### src/rtl/rx_demux.sv
// Receive-side symbol demux: classifies control symbols, frames STP/SDP..END/EDB packets,
// forwards payload bytes and detects COM-led SKP/FTS ordered sets.
module rx_demux #(
  parameter logic [7:0]  K_COM   = 8'hBC,
  parameter logic [7:0]  K_SKP   = 8'h1C,
  parameter logic [7:0]  K_STP   = 8'hFB,
  parameter logic [7:0]  K_SDP   = 8'h5C,
  parameter logic [7:0]  K_END   = 8'hFD,
  parameter logic [7:0]  K_EDB   = 8'hFE,
  parameter logic [7:0]  K_FTS   = 8'h3C,
  parameter logic [7:0]  K_IDL   = 8'h7C,
  parameter int unsigned MAX_LEN = 16,
  parameter int unsigned LEN_W   = 5
) (
  input  logic             clk,
  input  logic             rst,
  input  logic             enb,
  input  logic [7:0]       rx_in,
  input  logic             rx_valid_in,
  output logic [7:0]       rx_data,
  output logic             rx_data_vld,
  output logic             sop,
  output logic             pkt_type,
  output logic             eop,
  output logic [LEN_W-1:0] pkt_len,
  output logic             pkt_err,
  output logic             ctrl_vld,
  output logic [3:0]       ctrl_code,
  output logic             os_vld,
  output logic             os_type,
  output logic [2:0]       os_len,
  output logic             stray
);

  localparam logic [3:0] CodeCom = 4'd1;
  localparam logic [3:0] CodeSkp = 4'd2;
  localparam logic [3:0] CodeStp = 4'd3;
  localparam logic [3:0] CodeSdp = 4'd4;
  localparam logic [3:0] CodeEnd = 4'd5;
  localparam logic [3:0] CodeEdb = 4'd6;
  localparam logic [3:0] CodeFts = 4'd7;
  localparam logic [3:0] CodeIdl = 4'd8;
  localparam logic [3:0] CodeUnk = 4'd15;

  localparam logic [LEN_W-1:0] MaxLen = LEN_W'(MAX_LEN);

  typedef enum logic [1:0] {StIdle, StPkt, StOs} state_e;

  state_e           state_q, state_d;
  logic [LEN_W-1:0] len_q, len_d;
  logic [2:0]       os_cnt_q, os_cnt_d;
  logic             os_kind_q, os_kind_d;

  logic [7:0]       rx_data_q, rx_data_d;
  logic             rx_data_vld_q, rx_data_vld_d;
  logic             sop_q, sop_d;
  logic             pkt_type_q, pkt_type_d;
  logic             eop_q, eop_d;
  logic [LEN_W-1:0] pkt_len_q, pkt_len_d;
  logic             pkt_err_q, pkt_err_d;
  logic             ctrl_vld_q, ctrl_vld_d;
  logic [3:0]       ctrl_code_q, ctrl_code_d;
  logic             os_vld_q, os_vld_d;
  logic             os_type_q, os_type_d;
  logic [2:0]       os_len_q, os_len_d;
  logic             stray_q, stray_d;

  logic [3:0] code;
  logic       is_data, is_skp, is_fts, same_os, idle_proc;

  always_comb begin
    code = CodeUnk;
    case (rx_in)
      K_COM:   code = CodeCom;
      K_SKP:   code = CodeSkp;
      K_STP:   code = CodeStp;
      K_SDP:   code = CodeSdp;
      K_END:   code = CodeEnd;
      K_EDB:   code = CodeEdb;
      K_FTS:   code = CodeFts;
      K_IDL:   code = CodeIdl;
      default: code = CodeUnk;
    endcase
  end

  assign is_data = rx_valid_in;
  assign is_skp  = !is_data && (code == CodeSkp);
  assign is_fts  = !is_data && (code == CodeFts);
  assign same_os = os_kind_q ? is_fts : is_skp;

  always_comb begin
    state_d       = state_q;
    len_d         = len_q;
    os_cnt_d      = os_cnt_q;
    os_kind_d     = os_kind_q;
    rx_data_d     = rx_data_q;
    rx_data_vld_d = 1'b0;
    sop_d         = 1'b0;
    pkt_type_d    = pkt_type_q;
    eop_d         = 1'b0;
    pkt_len_d     = pkt_len_q;
    pkt_err_d     = pkt_err_q;
    ctrl_vld_d    = 1'b0;
    ctrl_code_d   = ctrl_code_q;
    os_vld_d      = 1'b0;
    os_type_d     = os_type_q;
    os_len_d      = os_len_q;
    stray_d       = 1'b0;
    idle_proc     = 1'b0;

    if (enb) begin
      if (!is_data) begin
        ctrl_vld_d  = 1'b1;
        ctrl_code_d = code;
      end

      unique case (state_q)
        StIdle: idle_proc = 1'b1;
        StPkt: begin
          if (is_data) begin
            if (len_q == MaxLen) begin
              eop_d     = 1'b1;
              pkt_err_d = 1'b1;
              pkt_len_d = MaxLen;
              state_d   = StIdle;
            end else begin
              rx_data_d     = rx_in;
              rx_data_vld_d = 1'b1;
              len_d         = len_q + LEN_W'(1);
            end
          end else begin
            // Every control symbol ends the packet; only END with payload is clean.
            eop_d     = 1'b1;
            pkt_len_d = len_q;
            pkt_err_d = (code == CodeEnd) ? (len_q == '0) : 1'b1;
            state_d   = StIdle;
            if (code == CodeCom) begin
              state_d  = StOs;
              os_cnt_d = 3'd0;
            end
          end
        end
        StOs: begin
          if (os_cnt_q == 3'd0 && (is_skp || is_fts)) begin
            os_kind_d = is_fts;
            os_cnt_d  = 3'd1;
          end else if (os_cnt_q != 3'd0 && same_os) begin
            if (os_cnt_q != 3'd7) os_cnt_d = os_cnt_q + 3'd1;
          end else begin
            if (os_cnt_q != 3'd0) begin
              os_vld_d  = 1'b1;
              os_type_d = os_kind_q;
              os_len_d  = os_cnt_q;
            end
            idle_proc = 1'b1;
          end
        end
        default: state_d = StIdle;
      endcase

      // Idle handling also applies to the symbol that closes an ordered set.
      if (idle_proc) begin
        state_d = StIdle;
        if (is_data) begin
          stray_d = 1'b1;
        end else if (code == CodeStp || code == CodeSdp) begin
          sop_d      = 1'b1;
          pkt_type_d = (code == CodeSdp);
          len_d      = '0;
          state_d    = StPkt;
        end else if (code == CodeCom) begin
          os_cnt_d = 3'd0;
          state_d  = StOs;
        end
      end
    end
  end

  always_ff @(posedge clk) begin
    if (rst) begin
      state_q       <= StIdle;
      len_q         <= '0;
      os_cnt_q      <= 3'd0;
      os_kind_q     <= 1'b0;
      rx_data_q     <= 8'd0;
      rx_data_vld_q <= 1'b0;
      sop_q         <= 1'b0;
      pkt_type_q    <= 1'b0;
      eop_q         <= 1'b0;
      pkt_len_q     <= '0;
      pkt_err_q     <= 1'b0;
      ctrl_vld_q    <= 1'b0;
      ctrl_code_q   <= 4'd0;
      os_vld_q      <= 1'b0;
      os_type_q     <= 1'b0;
      os_len_q      <= 3'd0;
      stray_q       <= 1'b0;
    end else begin
      state_q       <= state_d;
      len_q         <= len_d;
      os_cnt_q      <= os_cnt_d;
      os_kind_q     <= os_kind_d;
      rx_data_q     <= rx_data_d;
      rx_data_vld_q <= rx_data_vld_d;
      sop_q         <= sop_d;
      pkt_type_q    <= pkt_type_d;
      eop_q         <= eop_d;
      pkt_len_q     <= pkt_len_d;
      pkt_err_q     <= pkt_err_d;
      ctrl_vld_q    <= ctrl_vld_d;
      ctrl_code_q   <= ctrl_code_d;
      os_vld_q      <= os_vld_d;
      os_type_q     <= os_type_d;
      os_len_q      <= os_len_d;
      stray_q       <= stray_d;
    end
  end

  assign rx_data     = rx_data_q;
  assign rx_data_vld = rx_data_vld_q;
  assign sop         = sop_q;
  assign pkt_type    = pkt_type_q;
  assign eop         = eop_q;
  assign pkt_len     = pkt_len_q;
  assign pkt_err     = pkt_err_q;
  assign ctrl_vld    = ctrl_vld_q;
  assign ctrl_code   = ctrl_code_q;
  assign os_vld      = os_vld_q;
  assign os_type     = os_type_q;
  assign os_len      = os_len_q;
  assign stray       = stray_q;

endmodule
### config.mk
export PLATFORM = asap7
export DESIGN_NAME = rx_demux
export DESIGN_NICKNAME = d
export VERILOG_FILES = /design/src/rtl/rx_demux.sv
export SDC_FILE = /design/constraint.sdc
export NUM_CORES = 1
export LEC_CHECK = 0
export BUFFER_PORTS_ARGS = -buffer_cell BUFx2_ASAP7_75t_R
export CAP_MARGIN = 0
export CORE_ASPECT_RATIO = 1.5
export CORE_MARGIN = 2
export CORE_UTILIZATION = 47
export CORNER = TC
export CTS_BUF_LIST = BUFx16f_ASAP7_75t_R
export CTS_CLUSTER_SIZE = 25
export DETAILED_ROUTE_END_ITERATION = 8
export PLACE_DENSITY = 0.72
export SETUP_SLACK_MARGIN = 10.0
export SLEW_MARGIN = 40
export SYNTH_ARGS = -nofsm -noshare
export SYNTH_HDL_FRONTEND = slang
export SYNTH_SLANG_ARGS = --single-unit
### constraint.sdc
# times in ps, capacitances in fF
create_clock -name clk -period 235 [get_ports clk]
set_input_delay 11.75 -clock clk [delete_from_list [all_inputs] [get_ports clk]]
set_output_delay 11.75 -clock clk [all_outputs]
set_load 5 [all_outputs]
==> impl_metrics.tcl, run 1 <==
set metrics [dict create \
    synth_nets 279 \
    grt_pass1_wl_microns 1140 \
    cts_max_level 2 \
    startpoint "len_q[1]$_SDFFE_PP0P_" \
    crit_path_max_incr_delay_ps 52 \
    core_sq_um 67.4 \
    ys_types 38 \
    drv_slew 0 \
    postLayoutSetupSlackWorst_ps -12.9 \
    p_leak_uw 0.0445 \
    m4_length_microns 70 \
    clock_skew_ps 2.63 \
    rows 37 \
    ant_nets 0 \
    die_h_microns 14.2 \
    rsz0062_at_grt "true" \
    hp-class "in -> reg" \
    insertion_delay_ps 41 \
    ioPinCount 41 \
    slowest_stage "DFFHQNx1" \
    setup_viol 13 \
    diodes 0 \
    clk_pin_slew_worst_paths_ps 10 \
    cp.arrival_ps 276 \
    tns_ps -118 \
    wl_per_cell_microns 1.73 \
    cts_tree "done" \
    viasPerCell 6.01 \
    grt_max_degree 18 \
    start_util_pct 48.5 \
    drive_gt1_share_pct 43.7 \
    path_common_cell "AND4x1" \
    m2_length_microns 251 \
    numCtsBuffers 5 \
    drt_iter0_markers 40 \
    tightest_slew_ps 54.9 \
    dieArea_sq_um 154 \
    ys_ff_latch 40 \
    regToRegSetupSlack_ps -13 \
    peakVddDrop_mv 4.64 \
    hold_viol 0 \
    mostFrequentLayoutCell "INVx1" \
    dr_total_vias 2538 \
    postCtsHoldBufs 0 \
    synth_area_sq_um 32.7 \
    outcome "finished with violations" \
    die_w_microns 10.8 \
    final_cell_mix "INVx1 (53), BUFx3 (43), DFFHQNx1 (40), BUFx2 (40), NAND2x1 (21)" \
    min-delay-start "enb" \
    post-place-cells 410 \
    hpwl_microns 581 \
    crit_path_max_fanout 5 \
    nets 360 \
    critPathRequiredTime_ps 263 \
    overflow 0 \
    final_cells 422 \
    start_kind "register" \
    yosys_warnings 1 \
    cts_root_buf "BUFx16f" \
    yosysSeqAreaShare_pct 35.7 \
    grt_pass1_vias 2414 \
    numPortBuffers 40 \
    power_density_nw_per_um2 11500 \
    min_period_over_period_pct 106 \
    path_cells "AND4x1 -> AO21x1 -> OR3x1 -> BUFx3 -> AND2x4 -> NAND2x2 -> AND4x1" \
    maxCapViolCount 0 \
    first_pass_iters 4 \
    fin_crit_ps 248 \
    drc_errors 0 \
    synthCells 267 \
    gp_routability_congestion 0.540 \
    cp-end-kind "register" \
    routed_wirelength_microns 729 \
    timing_worst_setup_path_type "reg -> reg" \
    syn2layout_area_growth_pct 31.0 \
    violations "negative setup slack" \
    slew_headroom_pct 82.8 \
    cts_buffer_depth 2 \
    r2r-start "len_q[1]$_SDFFE_PP0P_" \
    track_usage_pct 5.91 \
    syn_area_per_cell_sq_um 0.122 \
    clock_sinks 40 \
    max_freq_mhz 4030 \
    m3_length_microns 379 \
]
-- final cells by class --
type	instances	area, sq um
Clock buffer	5	1.60
Clock inverter	2	0.102
Fill cell	376	24.6
Inverter	54	2.39
Multi-Input combinational cell	160	17.6
Sequential cell	40	11.7
Tap cell	74	2.16
Timing Repair Buffer	87	7.26
-- routing by layer --
metal / up-vias / share of wire (%) / global-route usage, %
M1: 1068 / - / -
M7: - / 0 / 0
M4: 27 / 9.6 / 2.99
M3: 126 / 52 / 12.9
M2: 1317 / 34 / 10.8
M6: 0 / 0 / 0
M5: 0 / 3.8 / 2.03
-- metrics by stage --
stage	hold WS [ps]	util, %	power [uW]	cell area (sq um)	worst slack (ps)
floorplan	15.3	-	254	33.2	-26.6
global placement	45.8	59.8	271	40.3	-14.2
detailed placement	46.3	59.8	271	40.3	-17.7
CTS	2.56	62.9	496	42.4	-13.7
global route	3.36	63.5	504	42.8	-19.6
finish	2.96	63.5	494	42.8	-12.9
-- Yosys cell counts --
cell,count,share of area [%]
AND3x1,14,3.7
BUFx8,3,1.6
BUFx3,5,1.3
OAI22x1,3,1.3
BUFx4f,1,0.36
AOI211x1,1,0.54
AND4x1,11,3.4
AO21x1,8,2.1
OA21x2,7,2.2
NAND3x1,1,0.49
OA211x2,13,4.6
AO221x1,2,0.89
AOI221x1,4,2.5
DFFHQNx1,40,36
AND5x2,1,0.89
OA33x2,1,0.45
AO221x2,1,0.49
AND5x1,3,1.1
OA31x2,1,0.67
OR3x1,19,5.1
AND4x2,4,1.4
OR2x2,2,0.54
AND2x2,13,3.5
OR5x1,1,0.36
NAND2x1,23,6.2
OR4x1,2,0.62
AO32x1,1,0.36
BUFx2,2,0.45
INVx1,54,7.2
OR4x2,1,0.36
NOR2x1,5,1.3
XNOR2x2,3,1.5
AO21x2,1,0.31
BUFx6f,3,1.3
OR2x4,1,0.36
OAI21x1,5,1.8
AOI21x1,4,1.4
XOR2x2,3,1.5
-- cell families (layout without fill, tap and decap cells) --
| family | after synthesis | count (layout) | share of synthesized area (%) |
|---|---|---|---|
| compound gates | 52 | 52 | 19.7 |
| simple gates | 101 | 102 | 29.3 |
| buf+inv | 68 | 148 | 12.3 |
| flops | 40 | 40 | 35.7 |
| xor+xnor | 6 | 6 | 2.94 |
-- timing repair --
item / CTS / global route
pin swaps: 17 / 11
endpoints found under the setup margin: 22 / 25
setup buffers: 2 / 2
gates resized for setup: 7 / 2
cloned: 0 / 1
-- registers in the layout (all words and copies together) (netlist names), 2 cells and up --
name / flops
ctrl_code: 4
len_q: 5
os_cnt_q: 3
os_len: 3
pkt_len: 5
rx_data: 8
state_q: 2
-- critical path, delay by kind of cell (launching register included) --
kind | cells | cell delay (ps)
AO/OA/AOI/OAI | 1 | 25
buffers and inverters | 1 | 24
flip-flops | 1 | 52
AND/OR/NAND/NOR | 5 | 133
-- where the power goes --
group / switching (uW) / internal [uW]
sequential: 2.14 / 208
clock: 78.5 / 149
combinational: 31.5 / 25.4
-- path summary, 6_finish.rpt --
check	to	depth (start not counted)
worst max-delay path	len_q[2]$_SDFFE_PP0P_	7
worst min-delay path	len_q[0]$_SDFFE_PP0P_	2
worst max register to register	len_q[2]$_SDFFE_PP0P_	7
worst min register to register	pkt_err$_SDFFE_PP0P_	1
No activity file was read; power rests on OpenSTA's default activity.
==> inputs of run 2 (changes only) <==
==> constraint.sdc (replaced) <==
# times in ps, capacitances in fF
create_clock -name clk -period 235 [get_ports clk]
set_input_delay 23.5 -clock clk [delete_from_list [all_inputs] [get_ports clk]]
set_output_delay 23.5 -clock clk [all_outputs]
set_load 5 [all_outputs]
==> run 2 against run 1 <==
The run still ends with negative setup slack unresolved; power is 0.78% higher; utilization is 1.4 points higher; register-to-register slack hardly changed; critical path depth is 1 lower; sequential power hardly changed; highest routed layer unchanged.
==> impl_metrics.tcl, run 2 (synthesis gave the netlist of run 1 again) <==
set metrics [dict create \
    grt_max_degree 28 \
    maxCapViolCount 0 \
    cts_root_buf "BUFx16f" \
    topRoutingLayerUsed "M5" \
    rr_endpoint "os_len[1]$_SDFFE_PP0P_" \
    hpwl_microns 565 \
    die_h_microns 14.2 \
    grt_pass1_vias 2459 \
    rows 37 \
    numPortBuffers 40 \
    p_switching_uw 115 \
    drive_gt1_share_pct 45.5 \
    postCtsHoldBufs 0 \
    hold_viol 0 \
    largest_reg_flops 8 \
    final_cell_mix "INVx1 (53), BUFx3 (50), DFFHQNx1 (40), BUFx2 (40), NAND2x1 (20)" \
    m2_length_microns 257 \
    wl_per_cell_microns 1.72 \
    pwr-share-comb_pct 11.7 \
    r2r-start "os_kind_q$_SDFFE_PP0P_" \
    insertion_delay_ps 41 \
    cp-end-kind "register" \
    timing_worst_setup_path_type "reg -> reg" \
    clock_sinks 40 \
    max_freq_mhz 4040 \
    worstPathBufferInverterCount 1 \
    setup_viol 22 \
    cp.arrival_ps 283 \
    crit_path_max_incr_delay_ps 55 \
    postLayoutSetupSlackWorst_ps -12.5 \
    ioPinCount 41 \
    cp.depth 6 \
    ant_nets 0 \
    dr_total_vias 2576 \
    multi_input_area_sq_um 17.9 \
    fin_crit_ps 247 \
    m3_length_microns 398 \
    dieArea_sq_um 154 \
    die_w_microns 10.8 \
    internal-power_uw 383 \
    critPathRequiredTime_ps 270 \
    grt_pass1_wl_microns 1200 \
    overflow 0 \
    first_pass_iters 3 \
    diodes 0 \
    slowest_stage "DFFHQNx1" \
    routed_wirelength_microns 741 \
    hold_ws_ps 11.3 \
    numCtsBuffers 5 \
    tightest_slew_ps 62.0 \
    cp_top_family "simple AND/OR/NAND/NOR gates" \
    gp_routability_congestion 0.528 \
    drc_errors 0 \
    p_leak_uw 0.0460 \
    area.sequential_sq_um 11.7 \
    rsz0062_at_grt "true" \
    slew_headroom_pct 80.6 \
    regToRegSetupSlack_ps -12 \
    start_kind "register" \
    swShare_pct 23.1 \
    startpoint "os_kind_q$_SDFFE_PP0P_" \
    core_sq_um 67.4 \
    tns_ps -151 \
    crit_path_max_fanout 5 \
    cts_max_level 2 \
    drt_iter0_markers 38 \
    outcome "finished with violations" \
    seqPwrFrac_pct 42.1 \
    fillCellCount 360 \
    cts_tree "done" \
    rr_worst_depth 6 \
    pwr-share-clk_pct 46.1 \
    mostFrequentLayoutCell "INVx1" \
    clock_skew_ps 2.71 \
    viasPerCell 5.99 \
    critPathCapture "os_len[1]$_SDFFE_PP0P_" \
    m4_length_microns 61 \
    peakVddDrop_mv 3.73 \
    hp-class "in -> reg" \
    track_usage_pct 6.21 \
    nets 368 \
    power_density_nw_per_um2 11400 \
    start_util_pct 48.5 \
    violations "negative setup slack" \
    cts_buffer_depth 2 \
    clk_pin_slew_worst_paths_ps 10 \
    min_period_over_period_pct 105 \
    drv_slew 0 \
    syn2layout_area_growth_pct 33.8 \
    path_cells "XNOR2x2 -> OR3x1 -> OR2x6 -> AND4x2 -> BUFx3 -> OA211x2" \
]
## run 2: metal layers
metal | GRT usage [%] | up-vias
M5 | 2.03 | 0
M6 | 0 | 0
M1 | - | 1085
M2 | 11.7 | 1352
M4 | 2.75 | 23
M3 | 13.6 | 116
M7 | 0 | -
## run 2: cell type report
cell class              instances  area share, %
multi-input cells             161           41.0
well taps                      74           4.93
inverters                      54           5.43
clock inverters                 2          0.267
clock buffers                   5           3.67
repair buffers                 94           18.0
flip-flops and latches         40           26.7
## run 2: worst min-delay path by stage
stage	slack (ps)	cells after the start	from	to
6_report	11	2	rx_valid_in	stray$_SDFF_PP0_
5_1_grt	11	2	rx_valid_in	stray$_SDFF_PP0_
4_1_cts	10	2	rx_valid_in	stray$_SDFF_PP0_
3_5_place_dp	53	2	rx_valid_in	stray$_SDFF_PP0_
3_3_place_gp	52	2	rx_valid_in	stray$_SDFF_PP0_
2_1_floorplan	27	1	rx_valid_in	stray$_SDFF_PP0_
## run 2: through the flow
step | power, uW | worst slack, ps | area [sq um] | utilization (%) | std cells
after floorplan | 255 | -26.6 | 33.3 | - | 267
after global placement | 271 | -24.8 | 40.8 | 60.4 | 414
after detailed placement | 271 | -28.4 | 40.8 | 60.4 | 414
after CTS | 499 | -10.2 | 43.3 | 64.3 | 428
after global routing | 509 | -17.2 | 43.7 | 64.9 | 430
final | 498 | -12.5 | 43.7 | 64.9 | 430
## run 2: power groups by stage
stage / registers [uW] / clock network [uW] / logic [uW]
after floorplan: 214 / 0 / 40.7
after global placement: 214 / 0 / 56.9
after detailed placement: 214 / 0 / 57.2
after CTS: 210 / 231 / 58.0
after global routing: 209 / 239 / 61.2
final: 210 / 230 / 58.5
## run 2: what timing repair did
action | in CTS | in global routing
pin swaps | 20 | 16
gates cloned | 2 | 0
endpoints found under the setup margin | 21 | 27
resized for setup | 7 | 3
endpoints found under the hold margin | 0 | 0
setup buffers | 5 | 2
==> inputs of run 3 (changes only) <==
CORE_ASPECT_RATIO = unset   (was 1.5)
==> run 3 against run 2 <==
The run still ends with negative setup slack unresolved; critical endpoint is now rx_data[0]$_SDFFE_PP0P_; first-iteration DRC count grew to 3.3 times the previous value; critical path depth increased by 1; register-to-register slack worse by 5 ps; combinational power down 1%; sequential power about the same; hold slack worse by 2.0 ps; die area decreased by 0.90%.
==> impl_metrics.tcl, run 3 (synthesis gave the netlist of run 1 again) <==
set metrics [dict create \
    cp_top_family "simple AND/OR/NAND/NOR gates" \
    final_cells 416 \
    crit_path_max_fanout 5 \
    fillCellCount 355 \
    placed_area_sq_um 40.3 \
    insertion_delay_ps 41 \
    timing_worst_setup_path_type "reg -> reg" \
    clock_skew_ps 2.68 \
    violations "negative setup slack" \
    startpoint "len_q[0]$_SDFFE_PP0P_" \
    routed_wirelength_microns 715 \
    hpwl_microns 552 \
    drc_errors 0 \
    first_pass_iters 4 \
    post-place-cells 401 \
    rsz0062_at_grt "true" \
    nets 367 \
    drt_iter0_markers 127 \
    fin_util_pct 64.6 \
    cp-end-kind "register" \
    grt_max_degree 28 \
    core_sq_um 66.9 \
    track_usage_pct 5.89 \
    final_cell_mix "INVx1 (53), BUFx3 (50), DFFHQNx1 (40), BUFx2 (40), NAND2x1 (20)" \
    crit_path_max_incr_delay_ps 57 \
    p_leak_uw 0.0460 \
    cp.arrival_ps 281 \
    mostFrequentLayoutCell "INVx1" \
    min-delay-start "rx_valid_in" \
    drv_slew 0 \
    syn2layout_area_growth_pct 32.2 \
    rows 30 \
    r2r-start "len_q[0]$_SDFFE_PP0P_" \
    cts_max_level 2 \
    min_period_over_period_pct 108 \
    hp-class "in -> reg" \
    worstPathBufferInverterCount 1 \
    wl_per_cell_microns 1.72 \
    outcome "finished with violations" \
    grt_pass1_wl_microns 1180 \
    gp_routability_congestion 0.552 \
    pre_cts_slack_ps -25.8 \
    clock_sinks 40 \
    start_kind "register" \
    postCtsHoldBufs 0 \
    numPortBuffers 40 \
    fin_crit_ps 253 \
    slowest_stage "DFFHQNx1" \
    drive_gt1_share_pct 45.2 \
    design_area_sq_um 43.2 \
    peakVddDrop_mv 3.98 \
    start_util_pct 48.8 \
    ant_nets 0 \
    cts_buffer_depth 2 \
    path_cells "AND4x1 -> AO21x1 -> OR3x1 -> BUFx3 -> OR2x6 -> NAND2x1 -> OA211x2" \
    cts_tree "done" \
    dr_total_vias 2667 \
    ioPinCount 41 \
    dieArea_sq_um 152 \
    slew_headroom_pct 80.9 \
    diodes 0 \
    largest_reg_flops 8 \
    hold_ws_ps 9.30 \
    die_h_microns 12.3 \
    setup_viol 23 \
    hold_viol 0 \
    tightest_slew_ps 61.2 \
    overflow 0 \
    critPathRequiredTime_ps 264 \
    grt_pass1_vias 2492 \
    viasPerCell 6.41 \
    die_w_microns 12.3 \
    power_density_nw_per_um2 11600 \
    maxCapViolCount 0 \
    cts_root_buf "BUFx16f" \
    clk_pin_slew_worst_paths_ps 11 \
    max_freq_mhz 3960 \
    numCtsBuffers 5 \
    postLayoutSetupSlackWorst_ps -17.6 \
]
run 3: cell types whose count changed in the layout (fill, tap and decap cells not counted):
cell	previous run	this run
INVx3	0	1
OR2x6	3	4
AND3x2	0	1
OR3x2	1	0
BUFx6f	4	3
OR2x2	2	1
OR3x1	18	19
AND3x4	1	0
run 3: final timing paths:
check	endpoint	slack, ps	cells after the start
min reg2reg	pkt_err$_SDFFE_PP0P_	60	1
max reg2reg	rx_data[0]$_SDFFE_PP0P_	-18	7
max	rx_data[0]$_SDFFE_PP0P_	-18	7
min	stray$_SDFF_PP0_	9	2
run 3: layout make-up:
class	instances	area [sq um]	area share, %
clock buffer	5	1.60	3.71
clock inverter	3	0.190	0.438
inverter	54	2.38	5.50
multi-input combinational	161	17.9	41.5
sequential	40	11.7	27.0
tap	60	1.75	4.05
timing repair buffer	93	7.73	17.9
run 3: through the flow:
stage / total power [uW] / setup TNS (ps)
finish: 500 / -297
global route: 512 / -442
floorplan: 255 / -383
global placement: 271 / -302
CTS: 504 / -206
detailed placement: 271 / -381
run 3: worst reg2reg max path, delay by kind of cell (launching register included):
kind                   cells  stage delay [ps]
buffers and inverters      1               25
DFF                        1               57
and+or+nand+nor            4              107
AOI/OAI and AO/OA          2               53
run 3: timing repair:
action / 4_1_cts / 5_1_grt
gates cloned: 2 / 0
pin swaps: 16 / 12
setup buffers: 4 / 1
setup endpoints to repair: 23 / 26
resized for setup: 7 / 4
run 3: layer usage:
layer	routed length (microns)	share of wire (%)	global-route usage, %
M2	272	38	12.8
M3	342	48	11.8
M4	77	11	2.60
M5	22	3.1	1.48
M6	0	0	0
M7	0	0	0
run 3: report_power, final:
| part | leakage [uW] | switching [uW] | internal, uW |
|---|---|---|---|
| clock network | 0.00274 | 82.9 | 151 |
| registers | 0.00880 | 1.87 | 207 |
| logic | 0.0345 | 31.7 | 26.0 |
